File: src/rtl/msf_input_conditioner.sv
// msf_input_conditioner
// Conditions the raw MSF demodulator level for the bit sampler:
//   - two-flop synchroniser for the asynchronous data_i pin
//   - saturating up/down integrator with hysteresis on its end stops
//   - registered rise/fall strobes aligned with the filtered level
//   - loss-of-signal flag after LOS_MS milliseconds without an edge
// Optional build macro MSF_COND_PULSE_WIDTH_EN adds width_o/width_valid_o,
// which report how many cycles data_o stayed high, presented at fall_o.
// Reset is synchronous and active-high; reset discards all history.

module msf_input_conditioner #(
  parameter int unsigned CLK_FREQ  = 12500,  // system clock in Hz
  parameter int unsigned INTEG_MAX = 15,     // integrator ceiling, min 1
  parameter int unsigned LOS_MS    = 3000    // no-edge time before LOS
) (
  input  logic        clk_i,
  input  logic        rst_i,
  input  logic        data_i,
  output logic        data_o,
  output logic        rise_o,
  output logic        fall_o,
  output logic        los_o
`ifdef MSF_COND_PULSE_WIDTH_EN
  ,
  output logic [15:0] width_o,
  output logic        width_valid_o
`endif
);

  // Elaboration-time constants.
  localparam int unsigned LOS_CYCLES = (CLK_FREQ * LOS_MS) / 1000;
  localparam int unsigned CNT_W      = $clog2(INTEG_MAX + 1);
  localparam int unsigned LOS_W      = $clog2(LOS_CYCLES + 1);

  localparam logic [CNT_W-1:0] CNT_MAX = CNT_W'(INTEG_MAX);
  localparam logic [CNT_W-1:0] CNT_ONE = CNT_W'(1);
  localparam logic [LOS_W-1:0] LOS_MAX = LOS_W'(LOS_CYCLES);
  localparam logic [LOS_W-1:0] LOS_ONE = LOS_W'(1);

  // ---------------------------------------------------------------------
  // State
  // ---------------------------------------------------------------------
  logic             sync1_q;
  logic             s_q;
  logic [CNT_W-1:0] cnt_q,     cnt_d;
  logic             data_q,    data_d;
  logic             rise_q,    rise_d;
  logic             fall_q,    fall_d;
  logic [LOS_W-1:0] los_cnt_q, los_cnt_d;

  // Synchroniser: the only flops that ever see data_i.
  always_ff @(posedge clk_i) begin
    // NOTE: registers are written with non-blocking assignments so every
    // flop samples the pre-edge values; blocking here would collapse the
    // two synchroniser stages into one.
    if (rst_i) begin
      sync1_q <= 1'b0;
      s_q     <= 1'b0;
    end else begin
      sync1_q <= data_i;
      s_q     <= sync1_q;
    end
  end

  // Integrator: count toward the synchronised level, saturating at both ends.
  always_comb begin
    // NOTE: the default assignment first guarantees every path drives cnt_d,
    // so no latch is inferred when neither branch below is taken.
    cnt_d = cnt_q;
    if (s_q && (cnt_q != CNT_MAX)) begin
      cnt_d = cnt_q + CNT_ONE;
    end else if (!s_q && (cnt_q != '0)) begin
      cnt_d = cnt_q - CNT_ONE;
    end
  end

  // Hysteresis: the output only moves when the integrator sits on an end stop.
  always_comb begin
    data_d = data_q;
    if (cnt_q == CNT_MAX) begin
      data_d = 1'b1;
    end else if (cnt_q == '0) begin
      data_d = 1'b0;
    end
    rise_d = data_d & ~data_q;
    fall_d = ~data_d & data_q;
  end

  // Loss-of-signal timer: restarts with each strobe, saturates at LOS_CYCLES.
  always_comb begin
    los_cnt_d = los_cnt_q;
    if (rise_d || fall_d) begin
      los_cnt_d = '0;
    end else if (los_cnt_q != LOS_MAX) begin
      los_cnt_d = los_cnt_q + LOS_ONE;
    end
  end

  // Filter, strobe and LOS registers.
  always_ff @(posedge clk_i) begin
    if (rst_i) begin
      cnt_q     <= '0;
      data_q    <= 1'b0;
      rise_q    <= 1'b0;
      fall_q    <= 1'b0;
      los_cnt_q <= '0;
    end else begin
      cnt_q     <= cnt_d;
      data_q    <= data_d;
      rise_q    <= rise_d;
      fall_q    <= fall_d;
      los_cnt_q <= los_cnt_d;
    end
  end

  assign data_o = data_q;
  assign rise_o = rise_q;
  assign fall_o = fall_q;
  assign los_o  = (los_cnt_q == LOS_MAX);

`ifdef MSF_COND_PULSE_WIDTH_EN
  // ---------------------------------------------------------------------
  // Pulse width measurement
  // ---------------------------------------------------------------------
  logic [15:0] wcnt_q,   wcnt_d;
  logic [15:0] width_q,  width_d;
  logic        wvalid_q, wvalid_d;

  // Run-length counter of data_o high; result latched at the falling edge.
  always_comb begin
    wcnt_d   = wcnt_q;
    width_d  = width_q;
    wvalid_d = fall_d;
    if (rise_d) begin
      wcnt_d = 16'd1;
    end else if (data_q && (wcnt_q != 16'hFFFF)) begin
      wcnt_d = wcnt_q + 16'd1;
    end
    // wcnt_q already holds the number of cycles data_o was high.
    if (fall_d) begin
      width_d = wcnt_q;
    end
  end

  // Width registers.
  always_ff @(posedge clk_i) begin
    if (rst_i) begin
      wcnt_q   <= '0;
      width_q  <= '0;
      wvalid_q <= 1'b0;
    end else begin
      wcnt_q   <= wcnt_d;
      width_q  <= width_d;
      wvalid_q <= wvalid_d;
    end
  end

  assign width_o       = width_q;
  assign width_valid_o = wvalid_q;
`endif

endmodule
File: config.mk
export PLATFORM = asap7
export DESIGN_NAME = msf_input_conditioner
export DESIGN_NICKNAME = d
export VERILOG_FILES = /design/src/rtl/msf_input_conditioner.sv
export SDC_FILE = /design/constraint.sdc
export NUM_CORES = 1
export LEC_CHECK = 0
export ABC_CLOCK_PERIOD_IN_PS = 395
export BUFFER_PORTS_ARGS = -buffer_cell BUFx3_ASAP7_75t_R
export CORE_ASPECT_RATIO = 0.7
export CORE_MARGIN = 0.5
export CORE_UTILIZATION = 30
export CORNER = BC
export DETAILED_ROUTE_END_ITERATION = 16
export RECOVER_POWER = 25
export SLEW_MARGIN = 15
export SYNTH_ARGS = -nofsm -noshare
export SYNTH_HDL_FRONTEND = slang
export SYNTH_SLANG_ARGS = --single-unit
File: constraint.sdc
# times in ps, capacitances in fF
create_clock -name clk_i -period 395 [get_ports clk_i]
set_input_delay 39.5 -clock clk_i [delete_from_list [all_inputs] [get_ports clk_i]]
set_output_delay 39.5 -clock clk_i [all_outputs]
set_load 5 [all_outputs]
After elaboration in Yosys (flattened, before gate mapping)
Cells that the tools add are included.
{"block": "word_totals", "regBits": 25, "in_bits": 3, "out_inout_bits": 4, "word_cells": 30}
{"block": "op_classes", "n_addsub": 3, "n_eq_ne": 4, "n_mux": 4, "bitwise": 4, "n_reduce_logical": 8}
{"cell": "$add A16 B1 Y16 const B", "count": 1}
{"cell": "$eq A16 B16 Y1 const B", "count": 1}
{"cell": "$ne A16 B16 Y1 const B", "count": 1}
{"cell": "$mux W4", "count": 2}
{"cell": "$add A4 B1 Y4 const B", "count": 1}
{"cell": "$eq A4 B4 Y1 const B", "count": 1}
{"cell": "$logic_not A4 Y1", "count": 1}
{"cell": "$ne A4 B4 Y1 const B", "count": 1}
{"cell": "$reduce_bool A4 Y1", "count": 1}
{"cell": "$sub A4 B1 Y4 const B", "count": 1}
{"cell": "$and A1 B1 Y1", "count": 2}
{"cell": "$logic_and A1 B1 Y1", "count": 2}
{"cell": "$mux W1", "count": 2}
{"cell": "$not A1 Y1", "count": 2}
{"cell": "$reduce_bool A2 Y1", "count": 1}
{"cell": "$reduce_or A2 Y1", "count": 1}
{"cell": "$logic_not A1 Y1", "count": 1}
{"cell": "$logic_or A1 B1 Y1", "count": 1}

Depth between registers and ports, before layout
Gate-level depths: netlist of run 1.
{"block": "logic_depth", "depth_word": 7, "mapped_depth": 6, "mapped_depth_nobuf": 4}

Least setup slack after synthesis of run 1
Ideal clock, no wire load.
{"block": "synth_path", "kind": "register -> register", "startpoint": "register los_cnt_q[0]", "endpoint": "register los_cnt_q[13]", "setup_time_ps": 14.9, "arrival_time_ps": 173.2, "t_required_ps": 380.1, "path_slack_ps": 206.9, "stages_incl_launch_ff": 6, "path_buffers": 1, "synth_period_minus_slack_ps": 188.1, "path_cell_list": "DFFHQNx1 > OR4x1 > BUFx2 > OR3x1 > XOR2x2 > AND2x4"}
{"block": "synth_via", "elab_chain_cells": 1, "elab_cells_between_ends": 2, "cone_classes": "1 x add/sub; 1 x eq/ne"}
{"item": "start, declared", "line_no": "49", "text": "logic [LOS_W-1:0] los_cnt_q, los_cnt_d;"}
{"item": "start signal, assigned", "line_no": "112", "text": "los_cnt_q <= los_cnt_d;"}
{"item": "$add A16 B1 Y16 / $ne A16 B16 Y1 (equally long branches)", "line_no": "95, 94"}
Several ways; a longest one is shown, not always the timed one.
A chain may end at the register's enable or synchronous reset.

Worst setup path in the final report of run 1
{"block": "layout_path", "startpoint": "register los_cnt_q[11]", "endpoint": "output port los_o"}
{"block": "layout_via", "elab_chain_cells": 1}
{"item": "$eq A16 B16 Y1", "line_no": "119", "text": "assign los_o = (los_cnt_q == LOS_MAX);"}
{"item": "end, declared", "line_no": "22", "text": "output logic los_o"}
No other way between the ends.

==> results of run 1 <==
## synthesized netlist by cell type
library cell | n | area (um2)
AND2x2_ASAP7_75t_R | 1 | 0.0875
AND2x4_ASAP7_75t_R | 5 | 0.729
AND3x1_ASAP7_75t_R | 9 | 0.787
AND3x2_ASAP7_75t_R | 5 | 0.510
AND4x1_ASAP7_75t_R | 3 | 0.306
AND5x1_ASAP7_75t_R | 1 | 0.117
AO21x1_ASAP7_75t_R | 5 | 0.437
AOI21x1_ASAP7_75t_R | 2 | 0.233
BUFx2_ASAP7_75t_R | 4 | 0.292
BUFx3_ASAP7_75t_R | 3 | 0.262
BUFx6f_ASAP7_75t_R | 1 | 0.146
DFFHQNx1_ASAP7_75t_R | 25 | 7.29
INVx1_ASAP7_75t_R | 11 | 0.481
NAND2x1_ASAP7_75t_R | 6 | 0.525
NOR2x1_ASAP7_75t_R | 7 | 0.612
NOR3x1_ASAP7_75t_R | 3 | 0.481
OA211x2_ASAP7_75t_R | 2 | 0.233
OA21x2_ASAP7_75t_R | 4 | 0.408
OAI21x1_ASAP7_75t_R | 7 | 0.816
OR2x2_ASAP7_75t_R | 3 | 0.262
OR3x1_ASAP7_75t_R | 11 | 0.962
OR4x1_ASAP7_75t_R | 4 | 0.408
OR5x1_ASAP7_75t_R | 3 | 0.350
XOR2x2_ASAP7_75t_R | 5 | 0.802
## cell families (layout without fill, tap and decap cells)
family                    count (synthesis)  count (layout)  share of synthesized area (%)
AOI/OAI and AO/OA                        20              20                           12.1
xor gates and xnor gates                  5               5                           4.57
buffers and inverters                    19              21                           6.73
DFF                                      25              25                           41.6
and+or+nand+nor                          61              61                           35.0
## critical path: stages (launching register included)
cell,delay (ps)
DFFHQNx1_ASAP7_75t_R,51
AND4x1_ASAP7_75t_R,25
AND5x1_ASAP7_75t_R,31
NAND2x1_ASAP7_75t_R,9
INVx1_ASAP7_75t_R,7
BUFx3_ASAP7_75t_R,16
## sequential cells by signal, summed over array words and instances (netlist names)
signal / cells
los_cnt_q: 16
cnt_q: 4
data_o: 1
fall_o: 1
rise_o: 1
s_q: 1
sync1_q: 1
## metal layers
layer	wire length, um	part of all wire, %
M2	107	46
M3	103	44
M4	13	5.6
M5	7	3.0
M6	0	0
M7	0	0
## layout make-up
| cell class | instances | area (um2) | share of cell area, % |
|---|---|---|---|
| clock buffers | 4 | 0.292 | 1.54 |
| inverters | 11 | 0.481 | 2.53 |
| multi-input cells | 86 | 9.07 | 47.8 |
| flip-flops and latches | 25 | 7.29 | 38.4 |
| well taps | 46 | 1.34 | 7.07 |
| repair buffers | 6 | 0.510 | 2.69 |
## final timing paths
check	slack [ps]	end	depth (start not counted)
worst max-delay path	180	los_o	5
worst min-delay path	12	sync1_q	2
worst max register to register	195	los_cnt_q[14]	4
worst min register to register	35	s_q	1
## power by group through the flow
| stage | Clock (mW) | Sequential (mW) | Combinational (mW) |
|---|---|---|---|
| final | 0.0416 | 0.0997 | 0.00906 |
| after global routing | 0.0446 | 0.0999 | 0.00945 |
| after CTS | 0.0423 | 0.0997 | 0.00919 |
| after detailed placement | 0 | 0.103 | 0.00918 |
| after global placement | 0 | 0.103 | 0.00909 |
| after floorplan | 0 | 0.102 | 0.0103 |
## through the flow
stage	hold WS [ps]	setup slack (ps)	power (mW)	util, %
detailed placement	33.9	191	0.113	33.2
floorplan	32.8	207	0.112	-
global route	10.2	174	0.154	33.7
CTS	11.4	179	0.151	33.7
global placement	33.4	193	0.112	33.2
finish	12.3	180	0.150	33.7
## cell usage in the layout (no fill, tap or decap)
cell,synthesis,final
INVx1_ASAP7_75t_R,11,11
BUFx3_ASAP7_75t_R,3,5
AND2x4_ASAP7_75t_R,5,5
AND4x1_ASAP7_75t_R,3,3
XOR2x2_ASAP7_75t_R,5,5
BUFx2_ASAP7_75t_R,4,5
AND5x1_ASAP7_75t_R,1,1
OA21x2_ASAP7_75t_R,4,4
OR2x2_ASAP7_75t_R,3,3
OR4x1_ASAP7_75t_R,4,4
AO21x1_ASAP7_75t_R,5,5
AND2x2_ASAP7_75t_R,1,1
NOR2x1_ASAP7_75t_R,7,7
NOR3x1_ASAP7_75t_R,3,3
AND3x1_ASAP7_75t_R,9,9
OR3x1_ASAP7_75t_R,11,11
AND3x2_ASAP7_75t_R,5,5
OA211x2_ASAP7_75t_R,2,2
DFFHQNx1_ASAP7_75t_R,25,25
OAI21x1_ASAP7_75t_R,7,7
AOI21x1_ASAP7_75t_R,2,2
NAND2x1_ASAP7_75t_R,6,6
OR5x1_ASAP7_75t_R,3,3
==> impl_summary.md, run 1 <==
CTS
The total number of H-tree levels is 1. Post-CTS timing repair inserted 0 buffers for setup. The number of sinks handled by clock tree synthesis is 25. The number of clock buffers added by TritonCTS is 3. The number of instances resized during post-cts repair is 0. The tree is rooted in a BUFx2_ASAP7_75t_R.

The buffer levels on the longest clock path is 2. The register clock-pin slew on the reported worst setup and hold paths is about 28 ps. The count of hold-fix buffers inserted at cts is 0. TritonCTS built the clock tree. The latest clock arrival within the worst-skew pair is 36 ps.

Power
For this design the ratio of total power to cell area is just under 8000 mW/mm2. The internal power component is 0.115 mW. Summed over all nets, the switching power comes to 0.0354 mW. The share of power burned in combinational logic is 6.0%. The worst IR drop on VDD is 1.73 mV. The power share of the clock group is 27.7%. The net switching share of the total power is about a quarter. The standby leakage power is 11.3 nW. The sequential share of power is around two thirds.

Critical path
For the worst setup path, the data required time is 356 ps. The beginning of the critical path is los_cnt_q[11]. The critical setup path kind is register to output pin. STA classifies the critical path startpoint as a register.

In this run the worst path has a maximum fanout of 4. For the worst setup path, the data arrival time is 176 ps. The nature of the critical path endpoint is an output pin. The startpoint identified for the worst register-to-register timing path is cnt_q[0].

Synth
The average instance area after synthesis is 0.135 um2. Counting every net in the synthesized netlist gives 133. Synthesis produced 130 cells.

The warning count from the yosys run is 1. The mapped cell area is roughly 18 um2. The sequential element share of the synthesized area is 41.6%.

After synthesis, the netlist uses 24 different library cells. The flop and latch count out of synthesis is 25.

Timing
The count of endpoints failing hold in the final timing report is 0. After routing, the total negative slack on setup checks comes to 0 ps. Setup violations remaining at the end of the flow were counted as 0. The measured slew at the worst slew-check pin is 63.6 ps. The final critical path time including I/O delays and setup is 215 ps. Setup repair after global routing left no endpoint under its margin.

The count of pins over their slew limit is 0. For this run, the top clock speed supported by timing is 4650 MHz. The relative slew slack is 80.1%. Dividing the final minimum period by the clock period gives a little over half. Between clock sinks in the finished design, the worst skew comes to 3.48 ps.

Flow run
The count of max-cap constraint violations is 0.

Placement
The placed cell count is 174. Once detailed placement completed, the half-perimeter wirelength came to ~170 um. The cell area reported after detailed placement is 18.7 um2. At the end of routability-driven placement, the weighted congestion stood at 0.533. The number of input and output port buffers inserted is 6.

Status
The run finished with clean final reports.

Global routing
The wire length of the first global-routing pass is 386 um. For this run, global-route usage on M2 was measured as 9.78%. The overall overflow remaining after global route is 0. The via count of the first global-routing pass is 957. After global routing, the most crowded layer is M2. Entering global routing, the biggest net connects 17 pins. The global routing usage on M4 is 1.05%.

Global routing used 4.14% of the available tracks. The M3 global-route usage is just over 7%.

Floorplanning
The overall die width is 10.1 um. The effective utilization at floorplan is around 31%. The floorplan die height is approximately 7.4 um.

The core region is 56.3 um2. The floorplan step defined a die boundary enclosing 75.0 um2. 7 I/O pins were placed. The row count is 23.

Final layout
With fillers left out, the area of the finished cells amounts to 19.0 um2. Of the cells placed in the final design, the portion with a size suffix greater than 1 is about a quarter. The number of nets in the finished design is 136. The post-layout instance count excluding filler cells is between 150 and 200. The count of fill cells added during filler insertion is 260.

The area overhead of the layout relative to synthesis is 8.23%. The number of antenna cells inserted is 0.

Route
The wire length per cell after detailed routing is 1.30 um. The number of DRC markers after the initial detailed-route iteration is 17. The routed layout has 1074 vias. The via-per-instance ratio is 6.03. The aggregate routed wire length is 232 um.

In the routed design, unresolved DRC markers number 0. The post-detailed-route count of antenna-violating nets is 0. The first detailed-routing pass took 2 iterations.

Min path
The path type of the worst min-delay path is input port to register. The critical hold path startpoint is data_i.
(Power assumes the default switching activity.)
==> run 2: changes to the inputs <==
--- a/config.mk
+++ b/config.mk
@@ -5,7 +5,7 @@
 export SDC_FILE = /design/constraint.sdc
 export NUM_CORES = 1
 export LEC_CHECK = 0
-export ABC_CLOCK_PERIOD_IN_PS = 395
+export ABC_CLOCK_PERIOD_IN_PS = 175
 export BUFFER_PORTS_ARGS = -buffer_cell BUFx3_ASAP7_75t_R
 export CORE_ASPECT_RATIO = 0.7
 export CORE_MARGIN = 0.5
==> constraint.sdc (replaced) <==
# times in ps, capacitances in fF
create_clock -name clk_i -period 175 [get_ports clk_i]
set_input_delay 17.5 -clock clk_i [delete_from_list [all_inputs] [get_ports clk_i]]
set_output_delay 17.5 -clock clk_i [all_outputs]
set_load 5 [all_outputs]
==> impl_summary.md, run 2 (synthesis gave the netlist of run 1 again) <==
Critical path
The number of cells on the critical path is 6. The beginning of the critical path is los_cnt_q[4]. In this design, the largest share of critical-path delay is due to simple AND/OR/NAND/NOR gates. The worst reg2reg path endpoint is los_cnt_q[13]. The worst endpoint required time is ~160 ps. The capture point of the worst path is los_o. For flop-to-flop paths, the worst setup slack is ~4.3 ps. The critical path goes through BUFx3, NOR3x1, AND5x1, NAND2x1, INVx1, BUFx3.

For this run, the slowest stage of the critical path takes 43 ps. The launching element type of the critical path is a register. The critical path is of the register to output pin type. The critical path buffer and inverter count is 3. Along the worst path, the maximum fanout reaches 2. Counting cells, the worst reg-to-reg path comes to 4.

The nature of the critical path endpoint is an output pin. The data arrival time of the worst path is around 170 ps. The master of the slowest instance on the critical path is DFFHQNx1_ASAP7_75t_R. The startpoint of the most critical register-to-register path is los_cnt_q[8]. By instance count, the cell type seen most on the critical path is BUFx3_ASAP7_75t_R.

Placement
The global placer's final weighted congestion is ~0.6. Prior to clock tree synthesis, the placed netlist has a worst setup slack of 7.93 ps. The final HPWL from detailed placement is between 200 and 250 um. Buffers placed on the I/O ports in this run total 6.

Flow run
The count of max-cap constraint violations is 0.

Power
The power density over the cells is 16000 mW/mm2. The completed layout was analyzed and its total power is ~0.35 mW. The standby leakage power is between 15 and 20 nW. The worst IR drop on VDD is 5.74 mV.

Route
For this block, the initial DRC count from the detailed router was between 40 and 50. The aggregate routed wire length is approximately 280 um. The detail route stage leaves a number of antenna-violating nets equal to 0. Using the TritonRoute via totals, the vias-per-cell ratio works out to approximately 5.7.

The routed via count is around 1200. After detailed routing, the number of remaining DRC violations is 0. Before antenna repair, the detailed router went through 4 iterations. The wire length per cell after detailed routing is 1.35 um.

Global routing
The global router's overall resource usage is 5.25%. The via count of the first global-routing pass is around 1200. The wire length of the first global-routing pass is 487 um.

Entering global routing, the biggest net connects 14 pins. The overall overflow remaining after global route is 0.

Timing
The final setup violation count is 1. The count of endpoints failing hold in the final timing report came to 0. The final critical path time including I/O delays and setup is approximately 190 ps.

The relative slew slack is approximately four fifths. Hold is met by approximately 8.1 ps. The final setup skew is 3.35 ps.

The final worst-path cycle share is 107%. The measured slew at the worst slew-check pin is 63.8 ps. In the post-route analysis, the smallest setup slack over all paths is -12.4 ps. The fmax is between 5000 and 6000 MHz. Setup repair after global routing could not meet its margin everywhere. The count of pins over their slew limit is 0.

Final layout
From synthesis to final layout, the design area changed by 23.9%. The flip-flop count of the largest register, all copies and words added is 16. The fraction of layout cells with a size suffix above 1 is between 40% and 50%. The most common library cell in the layout ignoring fill and taps is BUFx3_ASAP7_75t_R. The repair_antennas step left the layout with diodes totalling 0. The register with the most flip-flops is los_cnt_q. The library cells used most frequently in the layout, excluding fill and tap cells, are BUFx3_ASAP7_75t_R (32), DFFHQNx1_ASAP7_75t_R (24), INVx1_ASAP7_75t_R (11), OR3x1_ASAP7_75t_R (10), BUFx2_ASAP7_75t_R (10). The largest registers in the layout are los_cnt_q (16), cnt_q (4). The number of nets in the finished design is 168.

The final core utilization is 38.6%.

Status
The run finished, with violations left. The checks that failed: setup timing.

CTS
TritonCTS built the clock tree. The register clock-pin slew on the reported worst setup and hold paths is 30 ps. CTS built an H-tree with a depth of 1. The number of buffers created by CTS is 3.

Clock tree synthesis found a total of 25 sinks. The number of instances resized during post-cts repair is 0. The buffer levels on the longest clock path is 2. The latest clock arrival within the worst-skew pair is 37 ps. The library cell used as clock root buffer is BUFx2_ASAP7_75t_R.

Min path
The min-delay analysis places its worst path in the category input port to register.

Floorplanning
The I/O pin count is 7. The die is a little over 10 um wide. Once the floorplan was initialized, standard cells occupied 31.1% of the core. After floorplanning, the core was sized to cover 56.3 um2. The floorplan die height is 7.40 um. The area enclosed by the die boundary is 75.0 um2. The row count is 23.
## run 2: cell types whose count changed in the layout (fill, tap and decap cells not counted)
cell                  previous run  this run
OR3x2_ASAP7_75t_R                0         1
DFFHQNx1_ASAP7_75t_R            25        24
BUFx3_ASAP7_75t_R                5        32
DFFHQNx2_ASAP7_75t_R             0         1
BUFx2_ASAP7_75t_R                5        10
OR3x1_ASAP7_75t_R               11        10
## run 2: final cells by class
class                      instances  area, um2
fill                             284       34.6
multi-input combinational         86       9.08
tap                               46       1.34
clock buffer                       4      0.292
sequential                        25       7.30
inverter                          11      0.481
timing repair buffer              38       3.24
## run 2: worst register-to-register path, stage delays in order (launching register included)
cell	delay (ps)
DFFHQNx1_ASAP7_75t_R	46
OR5x1_ASAP7_75t_R	40
OR3x2_ASAP7_75t_R	35
XOR2x2_ASAP7_75t_R	29
AND2x4_ASAP7_75t_R	13
## run 2: worst min path at each step
| stage | start | to | cells past startpoint |
|---|---|---|---|
| finish | rst_i | cnt_q[1] | 3 |
| global route | rst_i | cnt_q[1] | 3 |
| CTS | data_i | sync1_q | 3 |
| detailed placement | data_i | sync1_q | 2 |
| global placement | data_i | sync1_q | 2 |
| floorplan | data_i | sync1_q | 1 |
## run 2: timing repair
action	4_1_cts	5_1_grt
gates cloned	0	0
hold buffers	2	1
setup buffers	6	3
endpoints found under the setup margin	1	2
hold endpoints to repair	8	1
pin swaps	3	2
## run 2: layer usage
layer	wire [um]	vias to the layer above	GRT usage, %
M7	0	-	0
M6	0	0	0
M5	5	0	1.72
M4	13	4	1.94
M3	129	31	9.44
M2	135	648	12.5
M1	-	514	-
## run 2: report_power, final
part           switching [mW]  internal (mW)
logic                  0.0157         0.0167
registers             0.00296          0.218
clock network          0.0636         0.0308
## run 2: per-stage QoR
step	setup TNS, ps	instance area [um2]	std cells
floorplan	-9.87	17.6	130
global placement	0	20.6	195
detailed placement	0	20.6	195
CTS	-12.6	21.4	206
global route	-17.5	21.7	210
finish	-12.4	21.7	210
